[src/rtl/debouncer_pkg.sv]
// Shared defaults and helpers for the input debouncer.
package debouncer_pkg;

  localparam int LARGURA_PADRAO          = 2;
  localparam int SYNC_STAGES_PADRAO      = 2;
  localparam int CONTAGEM_ESTAVEL_PADRAO = 4;

  // Counter must hold 0..CONTAGEM_ESTAVEL-1; never narrower than one bit.
  function automatic int largura_contador(input int contagem);
    if (contagem < 1) begin
      return 1;
    end else begin
      return $clog2(contagem + 1);
    end
  endfunction

endpackage

[src/rtl/debouncer_bit.sv]
// One debounced input bit: synchroniser chain followed by a stability timer.
module debouncer_bit
  import debouncer_pkg::*;
#(
  parameter int SYNC_STAGES      = SYNC_STAGES_PADRAO,
  parameter int CONTAGEM_ESTAVEL = CONTAGEM_ESTAVEL_PADRAO
) (
  input  logic clk,
  input  logic rst,
  input  logic entrada,
  output logic saida,
  output logic filtrando
);

  localparam int              CW         = largura_contador(CONTAGEM_ESTAVEL);
  localparam logic [CW-1:0]   CNT_ZERO   = {CW{1'b0}};
  localparam logic [CW-1:0]   CNT_UM     = CW'(1);
  localparam logic [CW-1:0]   CNT_ULTIMO = CW'(CONTAGEM_ESTAVEL - 1);

  logic [SYNC_STAGES-1:0] sync_q, sync_d;
  logic [CW-1:0]          cnt_q, cnt_d;
  logic                   saida_q, saida_d;
  logic                   filtrando_q, filtrando_d;
  logic                   s_sinc;

  assign s_sinc = sync_q[SYNC_STAGES-1];

  // Shift the raw input through the synchroniser chain.
  always_comb begin
    sync_d = {sync_q[SYNC_STAGES-2:0], entrada};
  end

  // Stability timer: any agreement with the current level restarts the count.
  always_comb begin
    cnt_d   = cnt_q;
    saida_d = saida_q;
    if (s_sinc == saida_q) begin
      cnt_d = CNT_ZERO;
    end else if (cnt_q == CNT_ULTIMO) begin
      saida_d = s_sinc;
      cnt_d   = CNT_ZERO;
    end else begin
      cnt_d = cnt_q + CNT_UM;
    end
    filtrando_d = (cnt_d != CNT_ZERO);
  end

  // State registers with synchronous reset.
  always_ff @(posedge clk) begin
    if (rst) begin
      sync_q      <= {SYNC_STAGES{1'b0}};
      cnt_q       <= CNT_ZERO;
      saida_q     <= 1'b0;
      filtrando_q <= 1'b0;
    end else begin
      sync_q      <= sync_d;
      cnt_q       <= cnt_d;
      saida_q     <= saida_d;
      filtrando_q <= filtrando_d;
    end
  end

  assign saida     = saida_q;
  assign filtrando = filtrando_q;

endmodule

[src/rtl/debouncer_entrada.sv]
// Multi-bit debouncer feeding the edge detector; each bit is filtered independently.
module debouncer_entrada
  import debouncer_pkg::*;
#(
  parameter int LARGURA          = LARGURA_PADRAO,
  parameter int SYNC_STAGES      = SYNC_STAGES_PADRAO,
  parameter int CONTAGEM_ESTAVEL = CONTAGEM_ESTAVEL_PADRAO
) (
  input  logic               clk,
  input  logic               rst,
  input  logic [LARGURA-1:0] entrada,
  output logic [LARGURA-1:0] saida,
  output logic [LARGURA-1:0] filtrando
);

  if (SYNC_STAGES < 2) begin : g_erro_sync
    $error("debouncer_entrada: SYNC_STAGES must be >= 2");
  end

  if (CONTAGEM_ESTAVEL < 1) begin : g_erro_contagem
    $error("debouncer_entrada: CONTAGEM_ESTAVEL must be >= 1");
  end

  for (genvar i = 0; i < LARGURA; i++) begin : g_bit
    debouncer_bit #(
      .SYNC_STAGES      (SYNC_STAGES),
      .CONTAGEM_ESTAVEL (CONTAGEM_ESTAVEL)
    ) u_bit (
      .clk       (clk),
      .rst       (rst),
      .entrada   (entrada[i]),
      .saida     (saida[i]),
      .filtrando (filtrando[i])
    );
  end

endmodule

[config.mk]
export PLATFORM = ihp-sg13g2
export DESIGN_NAME = debouncer_entrada
export DESIGN_NICKNAME = d
export VERILOG_FILES = /design/src/rtl/debouncer_pkg.sv /design/src/rtl/debouncer_bit.sv /design/src/rtl/debouncer_entrada.sv
export SDC_FILE = /design/constraint.sdc
export NUM_CORES = 1
export LEC_CHECK = 0
export BUFFER_PORTS_ARGS = -buffer_cell sg13g2_buf_2
export CORE_AREA = 18 18 81 84
export CTS_BUF_LIST = sg13g2_buf_8
export CTS_CLUSTER_DIAMETER = 50
export DETAILED_ROUTE_END_ITERATION = 8
export DIE_AREA = 0 0 99 102
export PLACE_DENSITY = 0.42
export SLEW_MARGIN = 20
export SYNTH_ARGS = -nofsm -noshare
export SYNTH_HDL_FRONTEND = slang
export SYNTH_SLANG_ARGS = --single-unit
[constraint.sdc]
create_clock -name clk -period 0.8 [get_ports clk]
set_input_delay 0.12 -clock clk [delete_from_list [all_inputs] [get_ports clk]]
set_output_delay 0.12 -clock clk [all_outputs]
set_load 0.02 [all_outputs]
[ihp-sg13g2_excerpts/config.mk]
# Excerpt of ihp-sg13g2/config.mk
# A value set with ?= is a default, which the design's own settings replace.
export DONT_USE_CELLS += \
sg13g2_lgcp_1 \
sg13g2_sighold \
sg13g2_slgcp_1 \
sg13g2_dfrbp_2
export CORE_MARGIN ?= 17.5
export PLACE_DENSITY ?= 0.65
export MIN_ROUTING_LAYER    ?= Metal2
export MAX_ROUTING_LAYER    ?= Metal5
[ihp-sg13g2_excerpts/tech.lef]
# Excerpt of ihp-sg13g2/lef/sg13g2_tech.lef
LAYER Metal2
  TYPE ROUTING ;
  DIRECTION VERTICAL ;
  PITCH 0.48 ;
  WIDTH 0.20 ;
END Metal2
LAYER Metal3
  TYPE ROUTING ;
  DIRECTION HORIZONTAL ;
  PITCH 0.42 ;
  WIDTH 0.20 ;
END Metal3
LAYER Metal4
  TYPE ROUTING ;
  DIRECTION VERTICAL ;
  PITCH 0.48 ;
  WIDTH 0.20 ;
END Metal4
LAYER Metal5
  TYPE ROUTING ;
  DIRECTION HORIZONTAL ;
  PITCH 0.42 ;
  WIDTH 0.20 ;
END Metal5
# Excerpt of ihp-sg13g2/lef/sg13g2_stdcell.lef
SITE CoreSite
  CLASS CORE ;
  SIZE 0.48 BY 3.78 ;
END CoreSite
[ihp-sg13g2_excerpts/setRC.tcl]
# Excerpt of ihp-sg13g2/setRC.tcl
# Resistance in kohm and capacitance in pF, per um of wire. Final timing uses extracted values instead.
set_layer_rc -layer Metal2 -resistance 2.53519E-03 -capacitance 1.69121E-04
set_layer_rc -layer Metal3 -resistance 1.54329E-03 -capacitance 1.82832E-04
set_layer_rc -layer Metal4 -resistance 6.31424E-04 -capacitance 1.66454E-04
set_layer_rc -layer Metal5 -resistance 6.84051E-04 -capacitance 8.57431E-05
set_wire_rc -signal -resistance 2.07259E-03 -capacitance 1.73072E-04
set_wire_rc -clock -resistance 2.48603E-03 -capacitance 1.44812E-04
[ihp-sg13g2_excerpts/cells.lib]
/* Parts of the Liberty data used for synthesis and timing (excerpt, values as in the source).
   Cells: for some kinds of gate, the type with the most total area after synthesis. Some cells of
   the worst setup path after layout are included. Some of that path's arcs have their delay table,
   in full. Where several tables fit an arc's edges, the slowest sets its delay; tables that set no
   delay on this path are left out. The other tables are samples, cut to their first index points.
   Everything else is left out. */
/* ihp-sg13g2/lib/sg13g2_stdcell_typ_1p20V_25C.lib */
library (sg13g2_stdcell_typ_1p20V_25C) {
  delay_model : table_lookup;
  capacitive_load_unit (1,pf);
  leakage_power_unit : "1pW";
  time_unit : "1ns";
  voltage_unit : "1V";
  nom_temperature : 25;
  nom_voltage : 1.2;
  operating_conditions (sg13g2_stdcell_typ_1p20V_25C) {
    process : 1;
    temperature : 25;
    voltage : 1.2;
  }
  lu_table_template (TIMING_DELAY_7x7ds1) {
    variable_1 : input_net_transition;
    variable_2 : total_output_net_capacitance;
  }
  power_lut_template (passive_POWER_7x1ds1) {
    variable_1 : input_transition_time;
  }
  cell (sg13g2_dfrbpq_1) {
    area : 48.9888;
    cell_leakage_power : 510.516;
    pin (Q) {
      direction : "output";
      function : "IQ";
      max_capacitance : 0.3;
      timing () {
        related_pin : "CLK";
        timing_sense : non_unate;
        timing_type : rising_edge;
        cell_fall (TIMING_DELAY_7x7ds1) {
          index_1 ("0.0186, 0.0966, 0.174, 0.3294, 0.6408, 1.263, 2.5074");
          index_2 ("0.001, 0.0234, 0.039, 0.0648, 0.108, 0.18, 0.3");
          values ( \
            "0.154285, 0.209118, 0.243731, 0.300859, 0.396453, 0.555453, 0.820278", \
            "0.191894, 0.246853, 0.281603, 0.338701, 0.434144, 0.593605, 0.857955", \
            "0.217177, 0.272107, 0.306819, 0.363899, 0.459339, 0.618299, 0.883161", \
            "0.253708, 0.308658, 0.343414, 0.400468, 0.495945, 0.654813, 0.919667", \
            "0.304544, 0.359502, 0.394272, 0.451322, 0.546755, 0.705678, 0.97054", \
            "0.373717, 0.428682, 0.463415, 0.520528, 0.615938, 0.774976, 1.03977", \
            "0.460282, 0.51517, 0.549932, 0.607023, 0.702482, 0.861511, 1.12629" \
          );
        }
      }
    }
    pin (CLK) {
      direction : "input";
      capacitance : 0.00276968;
      internal_power () {
        rise_power (passive_POWER_7x1ds1) {
          index_1 ("0.0186, 0.0966, 0.174");
          values ( \
            "0.0110468, 0.0106605, 0.0106869" \
          );
        }
      }
    }
    pin (D) {
      direction : "input";
      capacitance : 0.00141962;
    }
    pin (RESET_B) {
      direction : "input";
      capacitance : 0.00508666;
    }
    ff (IQ,IQN) {
      clear : "RESET_B'";
      clocked_on : "CLK";
      next_state : "D";
    }
  }
  cell (sg13g2_nor2b_1) {
    area : 9.072;
    cell_leakage_power : 130.258;
    pin (Y) {
      direction : "output";
      function : "!(A+!B_N)";
      max_capacitance : 0.3;
    }
    pin (A) {
      direction : "input";
      capacitance : 0.00292348;
    }
    pin (B_N) {
      direction : "input";
      capacitance : 0.00226593;
    }
  }
  cell (sg13g2_xnor2_1) {
    area : 14.5152;
    cell_leakage_power : 194.767;
    pin (Y) {
      direction : "output";
      function : "!(A^B)";
      max_capacitance : 0.3;
      timing () {
        related_pin : "A";
        timing_sense : positive_unate;
        timing_type : combinational;
        when : "B";
        cell_fall (TIMING_DELAY_7x7ds1) {
          index_1 ("0.0186, 0.0966, 0.174, 0.3294, 0.6408, 1.263, 2.5074");
          index_2 ("0.001, 0.0234, 0.039, 0.0648, 0.108, 0.18, 0.3");
          values ( \
            "0.071193, 0.16795, 0.232227, 0.338121, 0.51493, 0.809684, 1.30039", \
            "0.106734, 0.203694, 0.26812, 0.374088, 0.551458, 0.84564, 1.33683", \
            "0.130174, 0.227612, 0.291968, 0.397946, 0.575111, 0.869976, 1.36067", \
            "0.163839, 0.262362, 0.326809, 0.43271, 0.609731, 0.904456, 1.39557", \
            "0.210486, 0.31224, 0.376005, 0.482153, 0.658833, 0.953468, 1.44452", \
            "0.269102, 0.378545, 0.442499, 0.54727, 0.723865, 1.01858, 1.50942", \
            "0.341313, 0.465667, 0.529794, 0.635591, 0.811128, 1.10565, 1.59615" \
          );
        }
      }
    }
    pin (A) {
      direction : "input";
      capacitance : 0.00562179;
    }
    pin (B) {
      direction : "input";
      capacitance : 0.00508831;
    }
  }
}
== Yosys cells after proc, flatten, opt, wreduce, memory -nomap -nowiden ==
Cells that the tools add are included.

* Input port bits: 4
* Output and inout port bits: 4
* Memories kept: 0
* Bits in read-only memories: 0
* Word-level logic and storage cells: 24
* RAM bits: 0
* Register bits after elaboration: 14
* Bits in latches: 0

* Bitwise logic cells: 2
* Divide/modulo/power cells: 0
* Multiplexer cells: 4
* Reductions and logical operators: 4
* Add/subtract/negate cells: 2
* Eq/ne operators: 4
* Multipliers: 0
* Shift-type cells: 0
* $lt $le $gt $ge: 0

{| class="wikitable"
|+ Operator list
! operator !! count
|-
| two-way mux 3 bit || 4
|-
| adder 3 x 1 -> 3 bit (second input constant) || 2
|-
| equality test 3 x 2 -> 1 bit (second input constant) || 2
|-
| nonzero test 3 bit || 2
|-
| AND reduction 2 bit || 2
|-
| equality test 1 bit || 2
|-
| inverter 1 bit || 2
|}

== Longest topological paths before layout ==
* Depth in word-level cells: 4
* Gate-level depth with buffers: 2
* Mapped depth without buffers: 2

== By module ==
A second synthesis with hierarchy kept.

* Cells, all modules: 44
* Area, all modules: 1019.7 um^2

{| class="wikitable"
|+ By module, submodules not included
! module !! cells an instance !! seq. area each (um^2) !! area each (um^2) !! times used
|-
| debouncer_bit || 22 || 342.9 || 509.8 || 2
|}

== Worst setup path after synthesis ==
Ideal clock, no wire load.

* Path kind: register -> register
* Start: register g_bit[0].u_bit.saida_q
* End: register g_bit[0].u_bit.cnt_q[2]
* Period minus slack after synthesis: 562 ps
* Required time: 664 ps
* Path slack: 238 ps
* Stages on the path, launching flop included: 3
* Arrival time: 426 ps
* Setup time: 136 ps
* Path buffers: 0
* Cells stage by stage: dfrbpq_1 xnor2_1 nor4_2

* Longest elaborated chain between the ends: 2

{| class="wikitable"
|+ Ends and longest elaborated chain
! what !! line !! RTL
|-
| start: declaration || debouncer_bit.sv:22 || <nowiki>logic saida_q, saida_d;</nowiki>
|-
| start signal: assignment || debouncer_bit.sv:58 || <nowiki>saida_q <= saida_d;</nowiki>
|-
| equality test 1 bit || debouncer_bit.sv:37 || <nowiki>if (s_sinc == saida_q) begin</nowiki>
|-
| two-way mux 3 bit || debouncer_bit.sv:37 ||
|-
| end signal: assignment || debouncer_bit.sv:57 || <nowiki>cnt_q <= cnt_d;</nowiki>
|-
| end: declaration || debouncer_bit.sv:21 || <nowiki>logic [CW-1:0] cnt_q, cnt_d;</nowiki>
|}

Every way passes these cells.
A chain may end at the register's enable or synchronous reset.

== Worst setup path after layout ==
* Start: register g_bit[1].u_bit.saida_q
* End: register g_bit[1].u_bit.cnt_q[1]

* Longest elaborated chain between the ends: 2

{| class="wikitable"
|+ Ends and longest elaborated chain
! what !! line
|-
| start: declaration || debouncer_bit.sv:22
|-
| start signal: assignment || debouncer_bit.sv:58
|-
| equality test 1 bit || debouncer_bit.sv:37
|-
| two-way mux 3 bit || debouncer_bit.sv:37
|-
| end signal: assignment || debouncer_bit.sv:57
|-
| end: declaration || debouncer_bit.sv:21
|}

Every way passes these cells.

== Use of the excerpt's cells after synthesis ==
{| class="wikitable"
|+ Instances and area
! cell type !! count !! area (um^2)
|-
| dfrbpq_1 || 14 || 685.8
|-
| nor2b_1 || 8 || 72.6
|-
| xnor2_1 || 4 || 58.1
|-
| other types (9) || 22 || 234.1
|-
| total || 48 || 1050.5
|}

== Cell delays on the worst setup path of the routed design ==
Loads are pin plus wire capacitance. Wire resistance can move a delay away from a plain table lookup.

* Path kind: register -> register
* Launch clock arrival: 0.1262 ns

{| class="wikitable"
|+ Arcs
! cell type !! pins !! edge in and out !! wire delay to the input (ns) !! input transition (ns) !! load (pF) !! cell delay (ns)
|-
| dfrbpq_1 || CLK -> Q || rise -> fall || 0.0000 || 0.0280 || 0.0131 || 0.1885
|-
| xnor2_1 || A -> Y || fall -> fall || 0.0001 || 0.0485 || 0.0200 || 0.1666
|-
| nor3_1 || B -> Y || fall -> rise || 0.0002 || 0.1329 || 0.0040 || 0.1320
|}

* Arrival time: 0.6136 ns
* Required time: 0.7891 ns
* Path slack: 0.1755 ns

==> impl_metrics.csv <==
group,metric,value,unit
outcome,status,"completed",
global_routing,track_usage,0.0199,
routing,drtIter0Drc,12,
yosys,synthTopCellsByArea,"dfrbpq_1, nor2b_1, xnor2_1",
yosys,netlist_area,0.00105,sq mm
clocking,cts_hold_buf,0,
clocking,h-tree-depth,1,
timing,final.min_clock_period,625,ps
power_and_ir_drop,power_frac_comb,0.026,
routing,num_vias,312,
clocking,cts-root-buf,"buf_8",
clocking,cts_tree,"built",
power_and_ir_drop,p_int,1.26,mW
worst_setup_path,cp.required,790,ps
worst_setup_path,r2r-start,"g_bit[1].u_bit.saida",
clocking,cts_buffers,3,
clocking,clkSlewWorstSetupHoldPaths,30,ps
clocking,clock_sinks,14,
clocking,clk_latency,130,ps
worst_setup_path,worst_setup_path_start_kind,"flop",
placement,place_congestion,0.449,
global_routing,antenna_found_initial,0,
yosys,yosysMostFrequentCell,"dfrbpq_1",
routing,wl_metal4,0,um
routing,ant_nets,0,
routing,metal3_wirelength,595,um
routing,firstDrtPassIters,2,
power_and_ir_drop,total_power,1.43,mW
min_path,hold_path_startpoint,"entrada[1]",
worst_setup_path,critPathMaxFanout,4,
placement,dp_cells,65,
die,die_h,102,um
clocking,cts_setup_buffers,0,
worst_setup_path,crit_family,"flip-flops",
die,dieArea,0.0101,sq mm
die,initial_core_util,0.262,
yosys,yosysWarningCount,1,
worst_setup_path,worstSetupPathType,"flop to flop",
timing,hold_viol,0,
min_path,holdPathEnd,"g_bit[1].u_bit.sync_q[0]",
power_and_ir_drop,switchingPower,0.178,mW
timing,period_share,0.781,
min_path,hp-class,"input pin to flop",
routing,wl,1160,um
cells_and_area,antenna_cells,0,
yosys,yosysTopAreaCellShare,0.653,
worst_setup_path,cpMaxStageDelayCell,"dfrbpq_1",
job,maxCapViolCount,0,
die,num_io_pins,8,
worst_setup_path,r2r-end,"g_bit[1].u_bit.cnt_q[1]",
timing,drv_fanout,0,
timing,fmax,1600,MHz
die,core_area,0.00401,sq mm
power_and_ir_drop,p_per_area,1140,mW/mm^2
die,num_rows,17,
die,die-width,99,um
yosys,synth.ff_latch_count,14,
worst_setup_path,crit_buf_inv,0,
global_routing,grt_pass1_vias,360,
global_routing,grt_max_degree,9,
timing,relSlewSlack,0.924,
placement,io_buffer_count,7,
yosys,yosys.area.top_type,"dfrbpq_1",
clocking,clockBufferDepth,2,
cells_and_area,drive_gt1_frac,0.191,
timing,finalSetupViolCount,0,
yosys,yosys-top-cells-count,"dfrbpq_1, nor2b_1, nor3_1",
routing,viasPerCell,4.59,
die,num_tap_cells,0,
timing,slew_violations,0,
timing,fin_tns_setup,0,ps
power_and_ir_drop,swShare,0.124,
clocking,cts_resized,0,
cells_and_area,instances_no_fill,68,
worst_setup_path,crit_chain,"xnor2_1, nor3_1",
yosys,synth_cell_types,12,
min_path,whs_path_depth,2,
cells_and_area,synthToLayoutAreaGrowth,19.7,%
worst_setup_path,r2r.worst_path.cells,2,
timing,skew,0.186,ps
worst_setup_path,cp-end-kind,"flop",
power_and_ir_drop,ir_drop,0.00239,V
global_routing,grt_overflow,0,
power_and_ir_drop,leakage,173,nW
timing,tightestPinTransition,190,ps
worst_setup_path,r2r_setup_slack,180,ps
worst_setup_path,cp.arrival,610,ps
cells_and_area,fin_nets,74,
power_and_ir_drop,p_clk_frac,0.300,
power_and_ir_drop,power_frac_seq,0.674,
global_routing,grt_pass1_wl,1970,um
yosys,synthCells,48,
worst_setup_path,slowest_delay,190,ps
routing,avgRoutedWirePerCell,17.1,um
routing,drcViolationCount,0,
yosys,yosysSeqAreaShare,0.653,
yosys,synth_ff_type,"dfrbpq_1",
yosys,avgSynthCellArea,21.9,sq um
timing,rsz0062_at_grt,"no",
routing,wirelength_metal2,567,um
## kinds of logic after synthesis
kind of cell              synth area share
buffers and inverters               0.0466
DFF                                  0.653
other                              0.00691
xor gates and xnor gates            0.0553
muxes                               0.0345
and+or+nand+nor                      0.204
## power by group through the flow
stage / combinational [mW] / sequential, mW / clock [mW]
4_1_cts: 0.0371 / 0.966 / 0.450
3_5_place_dp: 0.0370 / 0.975 / 0
2_1_floorplan: 0.0249 / 0.975 / 0
5_1_grt: 0.0426 / 0.966 / 0.478
6_report: 0.0370 / 0.967 / 0.430
3_3_place_gp: 0.0368 / 0.975 / 0
## cells in the final DEF, fill, tap and decap left out
master and n:
xnor2_1 4, inv_1 2, tiehi 14, nand3b_1 2, buf_8 3, nor3_1 6
mux2_1 2, buf_1 1, nor2b_1 8, buf_2 8, and2_1 2, dfrbpq_1 14
nor4_2 2
## flip-flops by register name, summed over array words and instances, names as in the netlist
signal	count
g_bit.u_bit.sync_q	4
g_bit.u_bit.saida	2
g_bit.u_bit.filtrando	2
g_bit.u_bit.cnt_q	6
## worst max-delay path by stage
stage                         startpoint                 endpoint  slack [ps]  cells after the start
finish              g_bit[1].u_bit.saida  g_bit[1].u_bit.cnt_q[1]         180                      2
CTS                 g_bit[1].u_bit.saida  g_bit[1].u_bit.cnt_q[1]         150                      2
global route        g_bit[1].u_bit.saida  g_bit[1].u_bit.cnt_q[1]          80                      2
floorplan           g_bit[0].u_bit.saida  g_bit[0].u_bit.cnt_q[2]         240                      2
global placement                     rst     g_bit[0].u_bit.saida         180                      4
detailed placement  g_bit[1].u_bit.saida  g_bit[1].u_bit.cnt_q[1]         160                      2
## per-layer routing
| layer | up-vias | part of all wire | global-route usage |
|---|---|---|---|
| Metal1 | 194 | - | - |
| Metal2 | 118 | 0.49 | 0.0470 |
| Metal3 | 0 | 0.51 | 0.0338 |
| Metal4 | 0 | 0 | 0 |
| Metal5 | - | 0 | 0 |
## through the flow
| stage | utilization | setup WS [ps] | cell area (sq um) | hold WS [ps] |
|---|---|---|---|---|
| 4_1_cts | 0.314 | 155 | 1260 | 135 |
| 5_1_grt | 0.314 | 77.7 | 1260 | 133 |
| 3_5_place_dp | 0.296 | 165 | 1190 | 249 |
| 3_3_place_gp | 0.296 | 179 | 1190 | 247 |
| 2_1_floorplan | - | 238 | 1140 | 179 |
| 6_report | 0.314 | 175 | 1260 | 141 |
## cell type report
| class | count | area [sq um] |
|---|---|---|
| tie | 14 | 102 |
| multi-input combinational | 26 | 308 |
| fill | 277 | 2750 |
| clock buffer | 3 | 70.8 |
| timing repair buffer | 9 | 79.8 |
| sequential | 14 | 686 |
| inverter | 2 | 10.9 |
Power figures use the tool's default switching activity.
